$ cat config.mk
export PLATFORM = asap7
export DESIGN_NAME = brick_grid_controller
export DESIGN_NICKNAME = d
export VERILOG_FILES = /design/src/rtl/brick_grid_controller.sv
export SDC_FILE = /design/constraint.sdc
export NUM_CORES = 1
export LEC_CHECK = 0
export ABC_AREA = 1
export BUFFER_PORTS_ARGS = -buffer_cell BUFx2_ASAP7_75t_R
export CAP_MARGIN = 40
export CORE_MARGIN = 2.5
export CORE_UTILIZATION = 56
export CORNER = WC
export DETAILED_ROUTE_END_ITERATION = 8
export HOLD_SLACK_MARGIN = 15.0
export PLACE_DENSITY_LB_ADDON = 0.15
export SETUP_SLACK_MARGIN = 10.0
export SKIP_CTS_REPAIR_TIMING = 1
export SLEW_MARGIN = 20
export SYNTH_ARGS = -nofsm -noshare
export SYNTH_HDL_FRONTEND = slang
export SYNTH_SLANG_ARGS = --single-unit
export TNS_END_PERCENT = 100
$ cat constraint.sdc
# times in ps, capacitances in fF
create_clock -name clk -period 3420 [get_ports clk]
set_input_delay 513 -clock clk [delete_from_list [all_inputs] [get_ports clk]]
set_output_delay 513 -clock clk [all_outputs]
set_load 10 [all_outputs]
$ cat src/rtl/brick_grid_controller.sv
// Brick wall owner: maps pixels onto the tile grid, latches
// collision hits and removes hit bricks with a per-frame row sweep.
module brick_grid_controller #(
    parameter int GRID_COLS = 16,
    parameter int GRID_ROWS = 8,
    parameter int TILE_BITS = 5,
    parameter int ORIGIN_X  = 64,
    parameter int ORIGIN_Y  = 32
) (
    input  logic        clk,
    input  logic        resetN,
    input  logic [10:0] pixelX,
    input  logic [10:0] pixelY,
    input  logic        startOfFrame,
    input  logic        hitRequest,
    input  logic        restoreAll,
    output logic [10:0] offsetX,
    output logic [10:0] offsetY,
    output logic        InsideRectangle,
    output logic [7:0]  bricksLeft,
    output logic        wallCleared,
    output logic        busy
);

    localparam int COL_W = (GRID_COLS > 1) ? $clog2(GRID_COLS) : 1;
    localparam int ROW_W = (GRID_ROWS > 1) ? $clog2(GRID_ROWS) : 1;
    localparam logic [7:0]  TOTAL  = 8'(GRID_ROWS * GRID_COLS);
    localparam logic [10:0] WALL_W = 11'(GRID_COLS << TILE_BITS);
    localparam logic [10:0] WALL_H = 11'(GRID_ROWS << TILE_BITS);
    localparam logic [ROW_W-1:0] LAST_ROW = ROW_W'(GRID_ROWS - 1);

    typedef enum logic [1:0] {
        IDLE,
        APPLY,
        RESTORE
    } state_t;

    state_t state_q;
    logic [ROW_W-1:0] sweep_q;
    logic [GRID_ROWS-1:0][GRID_COLS-1:0] grid_q;
    logic [GRID_ROWS-1:0][GRID_COLS-1:0] pend_q;
    logic [7:0] left_q;
    logic wc_q;
    logic busy_q;

    logic [10:0] offx_q, offy_q;
    logic inside_q;

    logic [ROW_W-1:0] p1_row_q, p2_row_q;
    logic [COL_W-1:0] p1_col_q, p2_col_q;
    logic p1_vld_q, p2_vld_q;

    logic [10:0] rel_x, rel_y;
    logic in_area;
    logic [COL_W-1:0] col;
    logic [ROW_W-1:0] row;
    logic inside_d;
    logic [GRID_COLS-1:0] rm_mask;
    logic hit_fire;

    function automatic logic [7:0] popcnt(input logic [GRID_COLS-1:0] v);
        logic [7:0] n;
        n = '0;
        for (int i = 0; i < GRID_COLS; i++) n = n + 8'(v[i]);
        return n;
    endfunction

    // Pixel-to-tile mapping; wrap-around makes left/above pixels huge.
    always_comb begin
        rel_x    = pixelX - 11'(ORIGIN_X);
        rel_y    = pixelY - 11'(ORIGIN_Y);
        in_area  = (rel_x < WALL_W) && (rel_y < WALL_H);
        col      = rel_x[TILE_BITS +: COL_W];
        row      = rel_y[TILE_BITS +: ROW_W];
        inside_d = in_area && grid_q[row][col];
        rm_mask  = grid_q[sweep_q] & pend_q[sweep_q];
        hit_fire = hitRequest && p2_vld_q && (state_q != RESTORE);
    end

    // Registered mapping outputs plus the 2-deep hit attribution pipe.
    always_ff @(posedge clk or negedge resetN) begin
        if (!resetN) begin
            offx_q   <= '0;
            offy_q   <= '0;
            inside_q <= 1'b0;
            p1_row_q <= '0;
            p1_col_q <= '0;
            p1_vld_q <= 1'b0;
            p2_row_q <= '0;
            p2_col_q <= '0;
            p2_vld_q <= 1'b0;
        end else begin
            offx_q   <= in_area ? 11'(rel_x[TILE_BITS-1:0]) : '0;
            offy_q   <= in_area ? 11'(rel_y[TILE_BITS-1:0]) : '0;
            inside_q <= inside_d;
            p1_row_q <= row;
            p1_col_q <= col;
            p1_vld_q <= inside_d;
            p2_row_q <= p1_row_q;
            p2_col_q <= p1_col_q;
            p2_vld_q <= p1_vld_q;
        end
    end

    // Sweep FSM owning grid, pending mask and brick count.
    always_ff @(posedge clk or negedge resetN) begin
        if (!resetN) begin
            state_q <= IDLE;
            sweep_q <= '0;
            grid_q  <= '1;
            pend_q  <= '0;
            left_q  <= TOTAL;
            wc_q    <= 1'b0;
            busy_q  <= 1'b0;
        end else begin
            wc_q <= (left_q == 8'd0);
            unique case (state_q)
                IDLE: begin
                    if (restoreAll) begin
                        state_q <= RESTORE;
                        sweep_q <= '0;
                        busy_q  <= 1'b1;
                    end else if (startOfFrame && (pend_q != '0)) begin
                        state_q <= APPLY;
                        sweep_q <= '0;
                        busy_q  <= 1'b1;
                    end
                end
                APPLY: begin
                    if (restoreAll) begin
                        state_q <= RESTORE;
                        sweep_q <= '0;
                    end else begin
                        grid_q[sweep_q] <= grid_q[sweep_q] & ~pend_q[sweep_q];
                        pend_q[sweep_q] <= '0;
                        left_q <= left_q - popcnt(rm_mask);
                        if (sweep_q == LAST_ROW) begin
                            state_q <= IDLE;
                            busy_q  <= 1'b0;
                        end else begin
                            sweep_q <= sweep_q + 1'b1;
                        end
                    end
                end
                RESTORE: begin
                    if (restoreAll) begin
                        sweep_q <= '0;
                    end else begin
                        grid_q[sweep_q] <= '1;
                        pend_q[sweep_q] <= '0;
                        if (sweep_q == LAST_ROW) begin
                            left_q  <= TOTAL;
                            state_q <= IDLE;
                            busy_q  <= 1'b0;
                        end else begin
                            sweep_q <= sweep_q + 1'b1;
                        end
                    end
                end
                default: begin
                    state_q <= IDLE;
                    busy_q  <= 1'b0;
                end
            endcase
            // A fresh hit beats the row clear issued in the same cycle.
            if (hit_fire) pend_q[p2_row_q][p2_col_q] <= 1'b1;
        end
    end

    assign offsetX         = offx_q;
    assign offsetY         = offy_q;
    assign InsideRectangle = inside_q;
    assign bricksLeft      = left_q;
    assign wallCleared     = wc_q;
    assign busy            = busy_q;

endmodule

$ cat asap7_excerpts/config.mk
# Some lines of asap7/config.mk
# A value set with ?= is a default, which the design's own settings replace.
export DONT_USE_CELLS          = *x1p*_ASAP7* *xp*_ASAP7*
export DONT_USE_CELLS          += SDF* ICG*
export MIN_ROUTING_LAYER       ?= M2
export MIN_CLK_ROUTING_LAYER   ?= M4
export MAX_ROUTING_LAYER       ?= M7
$ cat asap7_excerpts/tech.lef
# Some lines of asap7/lef/asap7_tech_1x_201209.lef
LAYER M2
  TYPE ROUTING ;
  DIRECTION HORIZONTAL ;
  WIDTH 0.018 ;
  PITCH 0.045 0.036 ;
END M2
LAYER M3
  TYPE ROUTING ;
  DIRECTION VERTICAL ;
  PITCH 0.036 ;
  WIDTH 0.018 ;
END M3
LAYER M4
  TYPE ROUTING ;
  DIRECTION HORIZONTAL ;
  PITCH 0.048 ;
  WIDTH 0.024 ;
END M4
LAYER M5
  TYPE ROUTING ;
  DIRECTION VERTICAL ;
  PITCH 0.048 ;
  WIDTH 0.024 ;
END M5
LAYER M6
  TYPE ROUTING ;
  DIRECTION HORIZONTAL ;
  PITCH 0.064 ;
  WIDTH 0.032 ;
END M6
LAYER M7
  TYPE ROUTING ;
  DIRECTION VERTICAL ;
  PITCH 0.064 ;
  WIDTH 0.032 ;
  TYPE ROUTING ;
  DIRECTION VERTICAL ;
END M7
# Some lines of asap7/lef/asap7sc7p5t_28_R_1x_220121a.lef
SITE asap7sc7p5t
  CLASS CORE ;
  SIZE 0.054 BY 0.270 ;
END asap7sc7p5t
$ cat asap7_excerpts/setRC.tcl
# Some lines of asap7/setRC.tcl
# Resistance in kohm and capacitance in fF, per um of wire. Final timing uses extracted values instead.
set_layer_rc -layer M2 -resistance 4.62311E-02 -capacitance 1.84542E-01
set_layer_rc -layer M3 -resistance 3.63251E-02 -capacitance 1.53955E-01
set_layer_rc -layer M4 -resistance 2.03083E-02 -capacitance 1.89434E-01
set_layer_rc -layer M5 -resistance 1.93005E-02 -capacitance 1.71593E-01
set_layer_rc -layer M6 -resistance 1.18619E-02 -capacitance 1.76146E-01
set_layer_rc -layer M7 -resistance 1.25311E-02 -capacitance 1.47030E-01
set_wire_rc -signal -resistance 3.23151E-02 -capacitance 1.73323E-01
set_wire_rc -clock -resistance 5.13971E-02 -capacitance 1.44549E-01
$ cat asap7_excerpts/cells.lib
/* Parts of the Liberty data used for synthesis and timing (excerpt, values as in the source).
   Cells: for some kinds of gate, the type with the most total area after synthesis (run 1). It also
   covers part of the worst setup path after layout (run 1). Some of that path's arcs have their
   delay table, with only the index points near the path's slews and loads. Of an arc's conditions,
   only those that set its delay on the path are kept. Units and nominal conditions, the same in
   each file, are given once. Other cells, attributes and tables are omitted. */
/* asap7/lib/NLDM/asap7sc7p5t_AO_RVT_SS_nldm_211120.lib.gz */
library (asap7sc7p5t_AO_RVT_SS_nldm_211120) {
  delay_model : table_lookup;
  capacitive_load_unit (1,ff);
  leakage_power_unit : "1pW";
  time_unit : "1ps";
  voltage_unit : "1V";
  input_threshold_pct_fall : 50;
  input_threshold_pct_rise : 50;
  nom_temperature : 100;
  nom_voltage : 0.63;
  output_threshold_pct_fall : 50;
  output_threshold_pct_rise : 50;
  slew_lower_threshold_pct_fall : 10;
  slew_lower_threshold_pct_rise : 10;
  slew_upper_threshold_pct_fall : 90;
  slew_upper_threshold_pct_rise : 90;
  operating_conditions (PVT_0P63V_100C) {
    process : 1;
    temperature : 100;
    voltage : 0.63;
  }
  lu_table_template (delay_template_7x7_x1) {
    variable_1 : input_net_transition;
    variable_2 : total_output_net_capacitance;
  }
  cell (AO21x1_ASAP7_75t_R) {
    area : 0.08748;
    leakage_power () {
      value : 1595.57;
    }
    pin (Y) {
      direction : output;
      function : "(A1 * A2) + (B)";
    }
    pin (A1) {
      direction : input;
      capacitance : 0.514506;
    }
    pin (A2) {
      direction : input;
      capacitance : 0.528252;
    }
    pin (B) {
      direction : input;
      capacitance : 0.529141;
    }
  }
  cell (AOI21x1_ASAP7_75t_R) {
    area : 0.11664;
    pin (Y) {
      direction : output;
      function : "(!A1 * !B) + (!A2 * !B)";
      timing () {
        related_pin : "A2";
        timing_sense : negative_unate;
        timing_type : combinational;
        cell_rise (delay_template_7x7_x1) {
          index_1 ("20, 40");
          index_2 ("0.36, 0.72, 1.44");
          values ( \
            "16.424, 18.8221, 23.4439", \
            "19.9613, 22.8421, 28.1972" \
          );
        }
      }
    }
    pin (A1) {
      direction : input;
      capacitance : 1.02945;
    }
    pin (A2) {
      direction : input;
      capacitance : 0.885352;
    }
    pin (B) {
      direction : input;
      capacitance : 1.06635;
    }
  }
}
/* asap7/lib/NLDM/asap7sc7p5t_INVBUF_RVT_SS_nldm_220122.lib.gz */
library (asap7sc7p5t_INVBUF_RVT_SS_nldm_211120) {
  lu_table_template (delay_template_7x7_x1) {
    variable_1 : input_net_transition;
    variable_2 : total_output_net_capacitance;
  }
  cell (INVx1_ASAP7_75t_R) {
    area : 0.04374;
    pin (Y) {
      direction : output;
      function : "!A";
      timing () {
        related_pin : "A";
        timing_sense : negative_unate;
        timing_type : combinational;
        cell_fall (delay_template_7x7_x1) {
          index_1 ("80, 160");
          index_2 ("1.44, 2.88");
          values ( \
            "32.2549, 44.0278", \
            "43.8698, 60.0924" \
          );
        }
      }
    }
    pin (A) {
      direction : input;
      capacitance : 0.578766;
    }
  }
}
/* asap7/lib/NLDM/asap7sc7p5t_OA_RVT_SS_nldm_211120.lib.gz */
library (asap7sc7p5t_OA_RVT_SS_nldm_211120) {
  lu_table_template (delay_template_7x7_x1) {
    variable_1 : input_net_transition;
    variable_2 : total_output_net_capacitance;
  }
  cell (OA21x2_ASAP7_75t_R) {
    area : 0.10206;
    pin (Y) {
      direction : output;
      function : "(A1 * B) + (A2 * B)";
      timing () {
        related_pin : "B";
        timing_sense : positive_unate;
        timing_type : combinational;
        when : "(A1 * !A2)";
        cell_fall (delay_template_7x7_x1) {
          index_1 ("5, 10, 20, 40");
          index_2 ("1.44, 2.88");
          values ( \
            "24.9467, 29.4352", \
            "26.643, 31.1295", \
            "30.3804, 34.8714", \
            "37.3183, 41.8519" \
          );
        }
      }
    }
    pin (A1) {
      direction : input;
      capacitance : 0.513005;
    }
    pin (A2) {
      direction : input;
      capacitance : 0.542924;
    }
    pin (B) {
      direction : input;
      capacitance : 0.531608;
    }
  }
  cell (OAI21x1_ASAP7_75t_R) {
    area : 0.11664;
    leakage_power () {
      value : 1909.21;
    }
    pin (Y) {
      direction : output;
      function : "(!A1 * !A2) + (!B)";
    }
    pin (A1) {
      direction : input;
      capacitance : 1.02824;
    }
    pin (A2) {
      direction : input;
      capacitance : 0.874367;
    }
    pin (B) {
      direction : input;
      capacitance : 1.16756;
    }
  }
}
/* asap7/lib/NLDM/asap7sc7p5t_SEQ_RVT_SS_nldm_220123.lib */
library (asap7sc7p5t_SEQ_RVT_SS_nldm_220123) {
  cell (DFFASRHQNx1_ASAP7_75t_R) {
    area : 0.37908;
    leakage_power () {
      value : 4004.39;
    }
    pin (QN) {
      direction : output;
      function : "IQN";
    }
    pin (CLK) {
      direction : input;
      capacitance : 0.433982;
    }
    pin (D) {
      direction : input;
      capacitance : 0.527811;
    }
    pin (RESETN) {
      direction : input;
      capacitance : 0.704025;
    }
    pin (SETN) {
      direction : input;
      capacitance : 1.02641;
    }
    ff (IQN,IQNN) {
      clear : "!SETN";
      clocked_on : "CLK";
      next_state : "!D";
      preset : "!RESETN";
    }
  }
}
/* asap7/lib/NLDM/asap7sc7p5t_SIMPLE_RVT_SS_nldm_211120.lib.gz */
library (asap7sc7p5t_SIMPLE_RVT_SS_nldm_211120) {
  lu_table_template (delay_template_7x7_x1) {
    variable_1 : input_net_transition;
    variable_2 : total_output_net_capacitance;
  }
  cell (FAx1_ASAP7_75t_R) {
    area : 0.20412;
    pin (CON) {
      direction : output;
      function : "(!A * !B) + (!A * !CI) + (!B * !CI)";
      timing () {
        related_pin : "B";
        timing_sense : negative_unate;
        timing_type : combinational;
        when : "(A * !CI)";
        cell_fall (delay_template_7x7_x1) {
          index_1 ("40, 80, 160");
          index_2 ("1.44, 2.88");
          values ( \
            "40.5601, 53.4669", \
            "53.2477, 67.4254", \
            "70.7241, 89.9489" \
          );
        }
      }
    }
    pin (SN) {
      direction : output;
      function : "(A * B * !CI) + (A * !B * CI) + (!A * B * CI) + (!A * !B * !CI)";
    }
    pin (A) {
      direction : input;
      capacitance : 1.68142;
    }
    pin (B) {
      direction : input;
      capacitance : 1.83977;
    }
    pin (CI) {
      direction : input;
      capacitance : 1.3961;
    }
  }
}
# Word level (Yosys, flattened, before mapping)
# Cells that the tools add are included.
# W data, S select, Z words.
# word_totals
regBits,297
inputBits,27
output_inout_bits,33
wordCells,138
# op_classes
add_sub_neg,19
magnitude_cmp,10
n_eq_ne,11
muxes,43
n_bitwise,7
reduce_logical,19
# ops
cell,n
$mux W128,5
$or A128 B128 Y128,2
$pmux W128 S2,1
$bmux W16 S3,3
$and A128 B128 Y128,1
$bwmux W128,1
$not A128 Y128,1
$reduce_bool A128 Y1,1
$demux W16 S3,2
$mux W16,5
$add A8 B1 Y8,8
$and A16 B16 Y16,2
$mux W8,3
$not A16 Y16,1
$pmux W8 S2,1
$lt A3 B4 Y1 const B,3
$mux W3,4
$lt A11 B10 Y1 const B,1
$lt A11 B9 Y1 const B,1
$sub A11 B6 Y11 const B,1
$sub A11 B7 Y11 const B,1
$lt A4 B5 Y1 const B,2
$mux W2,5
$mux W5,2
31 further kinds,52

# Logic depth before layout (Yosys ltp)
# Gate-level depths: netlist (run 1).
# depth
ltp_word,21
ltp_mapped,29
ltp_nobuf,27

# Worst setup path after synthesis (run 1)
# Ideal clock, no wire load.
# synth_timing
path_kind,flip-flop to flip-flop
from,register sweep_q[1]
to,register left_q[6] (netlist: bricksLeft[6])
setup_time_ps,37.2
t_arrival_ps,1268.4
required_time_ps,3382.8
path_slack_ps,2114.4
stages_incl_launch_ff,28
n_path_buf,3
period_less_slack_ps,1305.6
cell_sequence,DFFASRHQNx1 -> BUFx6f -> INVx3 -> BUFx4f -> BUFx4f -> AO21x1 -> AOI21x1 -> AOI211x1 -> AO22x1 -> INVx1 -> NAND2x1 -> FAx1 -> FAx1 -> INVx1 -> FAx1 -> FAx1 -> FAx1 -> FAx1 -> INVx1 -> FAx1 -> INVx1 -> MAJx2 -> OAI21x1 -> NAND3x1 -> NOR2x1 -> INVx1 -> NAND2x1 -> AOI21x1
# synth_via
elab_chain_cells,21
word_cells_on_any_way,26
classes_between,add/sub: 16; eq/ne: 2; mux: 6; bitwise: 1; reduce/logical: 1
# synth_rtl
item,line,text
start: declaration,39,logic [ROW_W-1:0] sweep_q;
start signal: assignment,141,sweep_q <= sweep_q + 1'b1;
start signal: assignment,156,sweep_q <= sweep_q + 1'b1;
$bmux W16 S3,76,rm_mask = grid_q[sweep_q] & pend_q[sweep_q];
$mux W16 (not written as such),76,
$and A16 B16 Y16,76,
$add A1 B1 Y2,64,for (int i = 0; i < GRID_COLS; i++) n = n + 8'(v[i]);
$add A2 B1 Y3,64,
$add A3 B1 Y4,64,
$add A4 B1 Y5,64,
$add A5 B1 Y6,64,
$add A6 B1 Y7,64,
$add A7 B1 Y8,64,
$add A8 B1 Y8 (8 in a row),64,
$sub A8 B8 Y8,136,left_q <= left_q - popcnt(rm_mask);
$mux W8,130,if (restoreAll) begin
$pmux W8 S2,117,unique case (state_q)
end signal: assignment,136,
end: declaration,42,logic [7:0] left_q;
# Several ways; a longest one is shown, not always the timed one. The select of a mux whose other input is x is not followed.
# A chain may end at the register's enable or synchronous reset.

# Worst setup path in the final report (run 1)
# Same ends and word-level chain as after synthesis.

# The excerpt's cells in the synthesized netlist (run 1)
# synth_cells_by_type
cell_type,n,total_area_um2
DFFASRHQNx1,297,112.587
OAI21x1,187,21.812
AO21x1,219,19.158
INVx1,281,12.291
AOI21x1,59,6.882
OA21x2,54,5.511
FAx1,20,4.082
types not in the excerpt (36),934,91.285
total,2051,273.608

# Cell delays on the worst setup path of the routed design (run 1)
# Loads are pin plus wire capacitance. Wire resistance can move a delay away from a plain table lookup.
# layout_path_start
path_kind,flip-flop to flip-flop
launch_clock_arrival_ps,130.0
# layout_path_arcs
cell_type,pins,edges,input_wire_delay_ps,in_slew_ps,load_fF,cell_delay_ps
DFFASRHQNx1,CLK -> QN,rise -> fall,0.0,23.9,8.86,147.5
BUFx2,A -> Y,fall -> fall,1.4,122.8,8.80,79.6
NOR2x2,A -> Y,fall -> rise,0.6,56.2,22.84,92.6
BUFx2,A -> Y,rise -> rise,3.1,184.7,25.43,137.5
INVx2,A -> Y,rise -> fall,2.6,201.5,14.58,101.8
OA22x2,A2 -> Y,fall -> fall,0.7,122.3,0.65,63.0
OA21x2,B -> Y,fall -> fall,0.1,18.6,1.22,29.1
AOI22x1,A1 -> Y,fall -> rise,0.1,21.8,2.49,33.6
NAND2x1,B -> Y,rise -> fall,0.4,51.0,1.62,25.6
FAx1,CI -> SN,fall -> fall,0.1,29.0,3.13,135.2
FAx1,B -> CON,fall -> rise,0.4,151.7,0.62,63.8
INVx1,A -> Y,rise -> fall,0.0,83.9,1.88,36.4
[3 not listed],--,--,--,--,--,--
FAx1,B -> CON,fall -> rise,0.2,105.5,2.29,81.2
FAx1,CON -> SN,rise -> fall,0.0,108.7,0.81,36.9
INVx1,A -> Y,fall -> rise,0.1,53.2,2.01,34.2
FAx1,B -> CON,rise -> fall,0.2,42.7,2.45,50.5
INVx1,A -> Y,fall -> rise,0.1,86.5,0.96,30.6
MAJx2,C -> Y,rise -> rise,0.1,36.9,1.22,41.0
OAI21x1,B -> Y,rise -> fall,0.1,20.3,1.17,18.4
NAND3x1,C -> Y,fall -> rise,0.1,31.3,1.97,38.4
NOR2x1,B -> Y,rise -> fall,0.1,48.1,2.26,32.6
INVx1,A -> Y,fall -> rise,0.1,37.2,2.12,30.5
NAND2x1,B -> Y,rise -> fall,0.2,39.6,1.00,19.4
AOI21x1,A2 -> Y,fall -> rise,0.1,21.0,0.77,19.3
# layout_capture
t_arrival_ps,1865.8
required_time_ps,3519.2
path_slack_ps,1653.4

==> results of run 1 <==
## placed cells by master (no fill, tap or decap), types with 5 or more instances in the layout
master,Yosys,layout
DFFASRHQNx1,297,297
TIEHIx1,1,297
INVx1,281,271
AO21x1,219,219
OAI21x1,187,187
NAND2x1,163,163
AO32x1,131,131
NOR2x1,113,113
BUFx2,242,72
AOI21x1,59,59
OA21x2,54,54
AND2x2,42,42
AND3x1,31,31
AOI22x1,29,29
AO22x1,27,27
OAI22x1,22,22
FAx1,20,20
BUFx16f,0,18
OR2x2,16,16
OR3x1,15,15
INVx2,3,13
TIELOx1,1,12
XOR2x2,11,11
BUFx4f,4,11
NAND3x1,10,10
OA22x2,8,8
NOR2x2,6,6
AOI211x1,6,6
AO221x1,6,6
BUFx5,1,6
INVx3,1,5
BUFx8,0,5
## logic make-up after synthesis
group / after synthesis
AOI/OAI and AO/OA: 753
buffers and inverters: 559
and+or+nand+nor: 404
DFF: 297
adders and majority gates: 22
xor gates and xnor gates: 14
other: 2
## power groups by stage
| stage | Combinational (mW) | Sequential [mW] | Clock (mW) |
|---|---|---|---|
| 6_report | 0.129 | 0.101 | 0.0632 |
| 5_1_grt | 0.135 | 0.102 | 0.0658 |
| 4_1_cts | 0.128 | 0.100 | 0.0634 |
| 3_5_place_dp | 0.128 | 0.102 | 0 |
| 3_3_place_gp | 0.125 | 0.102 | 0 |
| 2_1_floorplan | 0.113 | 0.0977 | 0 |
## critical path: stages, from the launching register on
cell         delay, ps
DFFASRHQNx1        148
BUFx2               80
NOR2x2              93
BUFx2              137
INVx2              102
OA22x2              63
OA21x2              29
AOI22x1             34
NAND2x1             26
FAx1               135
FAx1                64
INVx1               36
FAx1               130
FAx1                86
FAx1               130
FAx1               118
INVx1               34
FAx1                51
INVx1               31
MAJx2               41
OAI21x1             18
NAND3x1             38
NOR2x1              33
INVx1               31
NAND2x1             19
AOI21x1             19
## worst max path at each step
stage	start	to	slack (ps)	depth (start not counted)
2_1_floorplan	sweep_q[1]	bricksLeft[6]	2114	27
3_3_place_gp	sweep_q[1]	bricksLeft[6]	1693	25
3_5_place_dp	sweep_q[1]	bricksLeft[6]	1666	25
4_1_cts	sweep_q[1]	bricksLeft[6]	1664	25
5_1_grt	sweep_q[0]	bricksLeft[6]	1572	25
6_report	sweep_q[1]	bricksLeft[6]	1653	25
## stage by stage
stage	total power [mW]	area, um2
global route	0.302	287
finish	0.293	287
floorplan	0.211	287
global placement	0.227	277
detailed placement	0.229	279
CTS	0.292	286
## flip-flops by register name, summed over array words and instances, names as in the netlist, 2 cells and up
| name | cells |
|---|---|
| p2_col_q | 4 |
| state_q | 2 |
| grid_q | 128 |
| bricksLeft | 8 |
| p1_row_q | 3 |
| offsetX | 5 |
| pend_q | 128 |
| p2_row_q | 3 |
| sweep_q | 3 |
| offsetY | 5 |
| p1_col_q | 4 |
## area by class of cell
cell class / instances / area, um2
clock buffer: 23 / 6.44
tie: 309 / 13.5
timing repair buffer: 99 / 8.95
inverter: 287 / 12.9
multi-input combinational: 1193 / 127
tap: 162 / 4.72
sequential: 297 / 113
fill: 2583 / 194
clock inverter: 11 / 1.08
## metal layers
| layer | track usage | vias up |
|---|---|---|
| M5 | 0.0175 | 8 |
| M7 | 0 | - |
| M4 | 0.0414 | 132 |
| M2 | 0.286 | 11400 |
| M3 | 0.232 | 2017 |
| M6 | 0 | 2 |
| M1 | - | 6761 |
==> metrics, run 1 <==
status=completed; worst hold-check path type=register to register; sequential area share after synthesis=0.411; Comb power frac=0.440; MaxCap Viol Count=0; Clk Latency, worst-skew pair=approximately 130 ps; DRT iter0 DRCs=approximately 550; Rows=81; switching share of power=0.406; M3 Wirelength=about 3.6 mm; Rel. slew slack=0.171; Critical Path AT=1866 ps; Setup TNS Final=0 ps; Max Used Layer=M7; Non-Filler Instances=2381; Antenna Cells=0; Max IR drop VDD=between 1000 and 1500 uV; largest cells by area after synthesis=DFFASRHQNx1, OAI21x1, AO21x1; chip width=between 20 and 30 um; Die Area=around 730 um2; Layout Utilization=0.597; Total GRT Usage=0.118; Worst-Margin Slew=around 270 ps; Yosys top cell by area=DFFASRHQNx1; yosys warns=1; final hold violation count=0; via density per instance=between 8 and 9; most common library cells after synthesis=DFFASRHQNx1, INVx1, BUFx2; crit share post-route=0.517; FF-to-FF path depth=25; WL M4=roughly 1.3 mm; Final nets=about 2300; Core Region=just under 500 um2; Synth top area share=0.411; final worst slack=1653 ps; Syn Area/Cell=roughly 0.13 um2; Clock Power Share=0.216; Post-Syn Area=274 um2; Placed Cells=2341; Initial Util=0.568; kind of end point of the critical path=register; vias in the first global route=~17000; clk buf depth=3; hold path depth=1; achievable frequency=~0.57 GHz; I/O pins=60; CTS tree=done; area added between synthesis and finish=5.06%; Worst Skew=around 16 ps; post-synthesis compound-gate area fraction=0.306; Finish-stage setup viols=0; critical path required time=between 3000 and 4000 ps; leakage=between 2000 and 3000 nW; final hold slack=~66 ps; number of synthesized register bits=about 300; first-pass GRT wire length=10.8 mm; Hold Path Sink=p2_col_q[3]; gpl congestion=approximately 0.63; Netlist cell types=43; grt ovf=0; PwrDens=between 1000 and 1500 nW/um2; P_sw=0.119 mW; post-synthesis xor/xnor area fraction=0.00821; Top FF cell, synth=DFFASRHQNx1; largest net degree at the start of global routing=97; Die H=~27 um; reg2reg setup slack=~1700 ps; Final HPWL DP=5.14 mm; shortest period the worst path allows=around 1800 ps; DP Worst Slack=roughly 1700 ps; largest family of logic cells by synthesized area=compound AO/OA/AOI/OAI gates; DRT M2 WL=2.43 mm; Mapped Cells=2051; simple-gate share of the synthesized area=0.135; DRC viols=0; Sinks on Clock Net=297; crit-path max FO=27; IO Port Bufs=47; critical path class=register to register; CP startpoint kind=register; Internal Power=between 0.15 and 0.2 mW; unrepaired setup endpoints after global routing=no; ys async rst share=1.00; via count=between 20000 and 25000; Worst Hold Launch=p1_col_q[3]; clock transition at the registers of the reported paths=24 ps; Reg power frac=0.344; adder-cell share of the synthesized area=0.0159; wirelength, routed=around 7.5 mm; most frequent cell after synthesis=DFFASRHQNx1; layout cell share with drive strength beyond 1=0.133; Routed wire per std cell=~3.1 um; max-slew violation count=0; root buf cell=BUFx8; first drt pass iteration count=4; FF-to-FF End=bricksLeft[6]; reg2reg start=sweep_q[1]; Routed Antenna Nets=0; H-Tree Depth=1; Inserted Clock Buffers=19
(Power assumes the default switching activity.)
==> run 2, diff against run 1 <==
- ABC_AREA: 1 -> 0
- clock period: 3420 -> 1460 ps (I/O delays scaled with it)
==> metrics, run 2 <==
status=completed; root buf cell=BUFx4; Comb power frac=0.579 (+0.139); Critical Path AT=1527 ps (-338 ps); Top FF cell, synth=DFFASRHQNx1; Sinks on Clock Net=297 (unchanged); area added between synthesis and finish=10.1%; IO Port Bufs=47 (unchanged); Filler Cell Count=2261 (-12%); H-Tree Depth=2 (+1); ys async rst share=1.00 (unchanged); I/O pins=60 (unchanged); most frequent cells in the layout=DFFASRHQNx1, TIEHIx1, OAI22x1; DRT iter0 DRCs=657 (+19%); Antenna Cells=0 (unchanged); chip width=26.1 um (-3.8%); Post-Syn Area=249 um2 (-9.1%); CP startpoint kind=register; kind of end point of the critical path=register; critical path required time=1578 ps (-1941 ps); PwrDens=4280 nW/um2 (+320%); cell seen most often among critical-path stages=FAx1; most frequent cell after synthesis=DFFASRHQNx1; largest cells by area after synthesis=DFFASRHQNx1, OAI22x1, OA211x2; sequential area share after synthesis=0.453 (+0.0413); Synth top area share=0.453 (+0.0413); Yosys top cell by area=DFFASRHQNx1; CTS tree=done; crit-path max FO=41 (+52%); number of synthesized register bits=297 (unchanged); reg2reg setup slack=51 ps (-1603 ps); Worst path top cell family by delay=adder cells; Reg power frac=0.278 (-0.066); max-slew violation count=0 (unchanged); Routed wire per std cell=3.28 um (+4.9%); FF-to-FF End=bricksLeft[6]; grt ovf=0 (unchanged); Inserted Clock Buffers=38 (+19); worst hold-check path type=register to register; Rel. slew slack=0.252 (+0.0813); DRC viols=0 (unchanged); gpl congestion=0.626 (+0.18%); P_sw=0.497 mW (+320%); crit share post-route=0.965 (+0.449); critical path's slowest cell=DFFASRHQNx1; Worst Skew=11.5 ps (-4.03 ps); Max Used Layer=M6; first-pass GRT wire length=10.0 mm (-7.2%); Setup TNS Final=0 ps (unchanged); hold path depth=1 (unchanged); Final HPWL DP=4.73 mm (-8.0%); Syn Area/Cell=0.153 um2 (+15%); Internal Power=0.673 mW (+290%); clock transition at the registers of the reported paths=25 ps (about the same); Clk Latency, worst-skew pair=150 ps (+18 ps); largest net degree at the start of global routing=68 (-30%); switching share of power=0.424 (+0.0174); Routed Antenna Nets=0 (unchanged); shortest period the worst path allows=1409 ps (-357 ps); Die Area=680 um2 (-7.5%); clk buf depth=3 (unchanged); WP buf/inv=7 (unchanged); Hold Path Sink=p2_row_q[0]; final hold violation count=0 (unchanged); vias in the first global route=15800 (-9.5%); M3 Wirelength=3.25 mm (-8.6%); Finish-stage setup viols=0 (unchanged); WL M4=1.28 mm (-1.8%); Worst Hold Launch=p1_row_q[0]; Mapped Cells=1622 (-21%); CP cell instances=BUFx4f, OA211x2, OR4x1, OA211x2, INVx1, FAx1, BUFx2, FAx1, FAx1, INVx1, FAx1, INVx1, FAx1, INVx1, FAx1, INVx1, FAx1, MAJx2, MAJx2, AND3x1, XNOR2x2, AND2x2; Clock Power Share=0.143 (-0.073); achievable frequency=0.710 GHz (+25%); via count=19000 (-6.7%); critical path class=register to register; yosys warns=1 (unchanged); unrepaired setup endpoints after global routing=no; Rows=77 (-4.9%); Max IR drop VDD=5410 uV (+330%); FF-to-FF path depth=22 (-12%); most common library cells after synthesis=DFFASRHQNx1, OAI22x1, INVx1; Total GRT Usage=0.118 (+0.000400); leakage=2570 nW (-6.5%); Final Cell Area=274 um2 (-4.8%); Final nets=1966 (-13%); DP Area=262 um2 (-6.1%); Worst-Margin Slew=239 ps (-26.0 ps); first drt pass iteration count=4 (unchanged); Netlist cell types=40 (-7.0%); wirelength, routed=6.89 mm (-7.5%); Die H=26.1 um (-3.8%); layout cell share with drive strength beyond 1=0.237 (+0.104); max incr delay on CP=140 ps (-7 ps); reg2reg start=sweep_q[1]; via density per instance=9.04 (+5.8%); Initial Util=0.569 (+0.00152); Core Region=437 um2 (-9.4%); MaxCap Viol Count=0 (unchanged); DRT M2 WL=2.21 mm (-8.8%)
-- run 2: changes by cell type after synthesis, sizes merged, moves of 32 or more --
cell,previous run,this run
OA211,0,98
NOR2,119,55
AOI21,59,16
OR4,0,32
BUF,272,171
AO21,219,61
OAI22,22,261
NAND2,165,103
INV,287,150
OAI21,187,17
OR3,15,53
AO32,131,6
-- run 2: cells by family after synthesis --
group | after synthesis | synth area share
flip-flops | 297 | 0.453
adder cells (fa/ha/maj) | 24 | 0.0185
buffers and inverters | 321 | 0.0803
AO/OA/AOI/OAI | 540 | 0.281
other | 2 | 0.000352
AND/OR/NAND/NOR | 423 | 0.157
XOR/XNOR | 15 | 0.00968
-- run 2: worst max-delay path by stage --
stage	endpoint	cells past startpoint	start	slack (ps)
after CTS	bricksLeft[6]	22	sweep_q[0]	-38
after global placement	bricksLeft[6]	22	sweep_q[0]	-1
final	bricksLeft[6]	22	sweep_q[1]	51
after floorplan	bricksLeft[6]	22	sweep_q[1]	111
after detailed placement	bricksLeft[6]	22	sweep_q[0]	-32
after global routing	bricksLeft[6]	25	sweep_q[0]	8
-- run 2: metal layers --
metal,global-route usage,vias up
M7,0,-
M6,0,0
M5,0.0167,4
M4,0.0481,142
M3,0.226,2152
M2,0.290,10600
M1,-,6096
-- run 2: power by group through the flow --
stage | sequential [mW] | combinational [mW] | clock (mW)
finish | 0.326 | 0.679 | 0.168
global route | 0.328 | 0.700 | 0.175
CTS | 0.324 | 0.644 | 0.168
detailed placement | 0.327 | 0.644 | 0
global placement | 0.327 | 0.640 | 0
floorplan | 0.309 | 0.582 | 0
-- run 2: worst register-to-register path, delay by kind of cell (launching register included) --
family	cells	stage delay, ps
flip-flops	1	140
AO/OA/AOI/OAI	2	181
buffers and inverters	7	298
adder cells (fa/ha/maj)	9	565
AND/OR/NAND/NOR	3	149
XOR/XNOR	1	44
-- run 2: through the flow --
stage	total power [mW]	std cells	setup WS (ps)	utilization	hold slack (ps)
floorplan	0.891	1929	111	-	67.2
global placement	0.968	2010	-1.24	0.598	68.0
finish	1.17	2099	50.6	0.627	65.0
detailed placement	0.970	2014	-32.1	0.599	68.4
CTS	1.14	2080	-38.0	0.622	66.0
global route	1.20	2099	7.90	0.627	67.3
-- run 2: cell type report --
cell class                 instances  area [um2]  share of cell area
multi-input combinational       1002         116               0.424
sequential                       297         113               0.411
tie                              309        13.5              0.0494
timing repair buffer             121        10.4              0.0379
clock buffer                      63        9.77              0.0357
inverter                         150        6.68              0.0244
tap                              154        4.49              0.0164
clock inverter                     3       0.248            0.000906
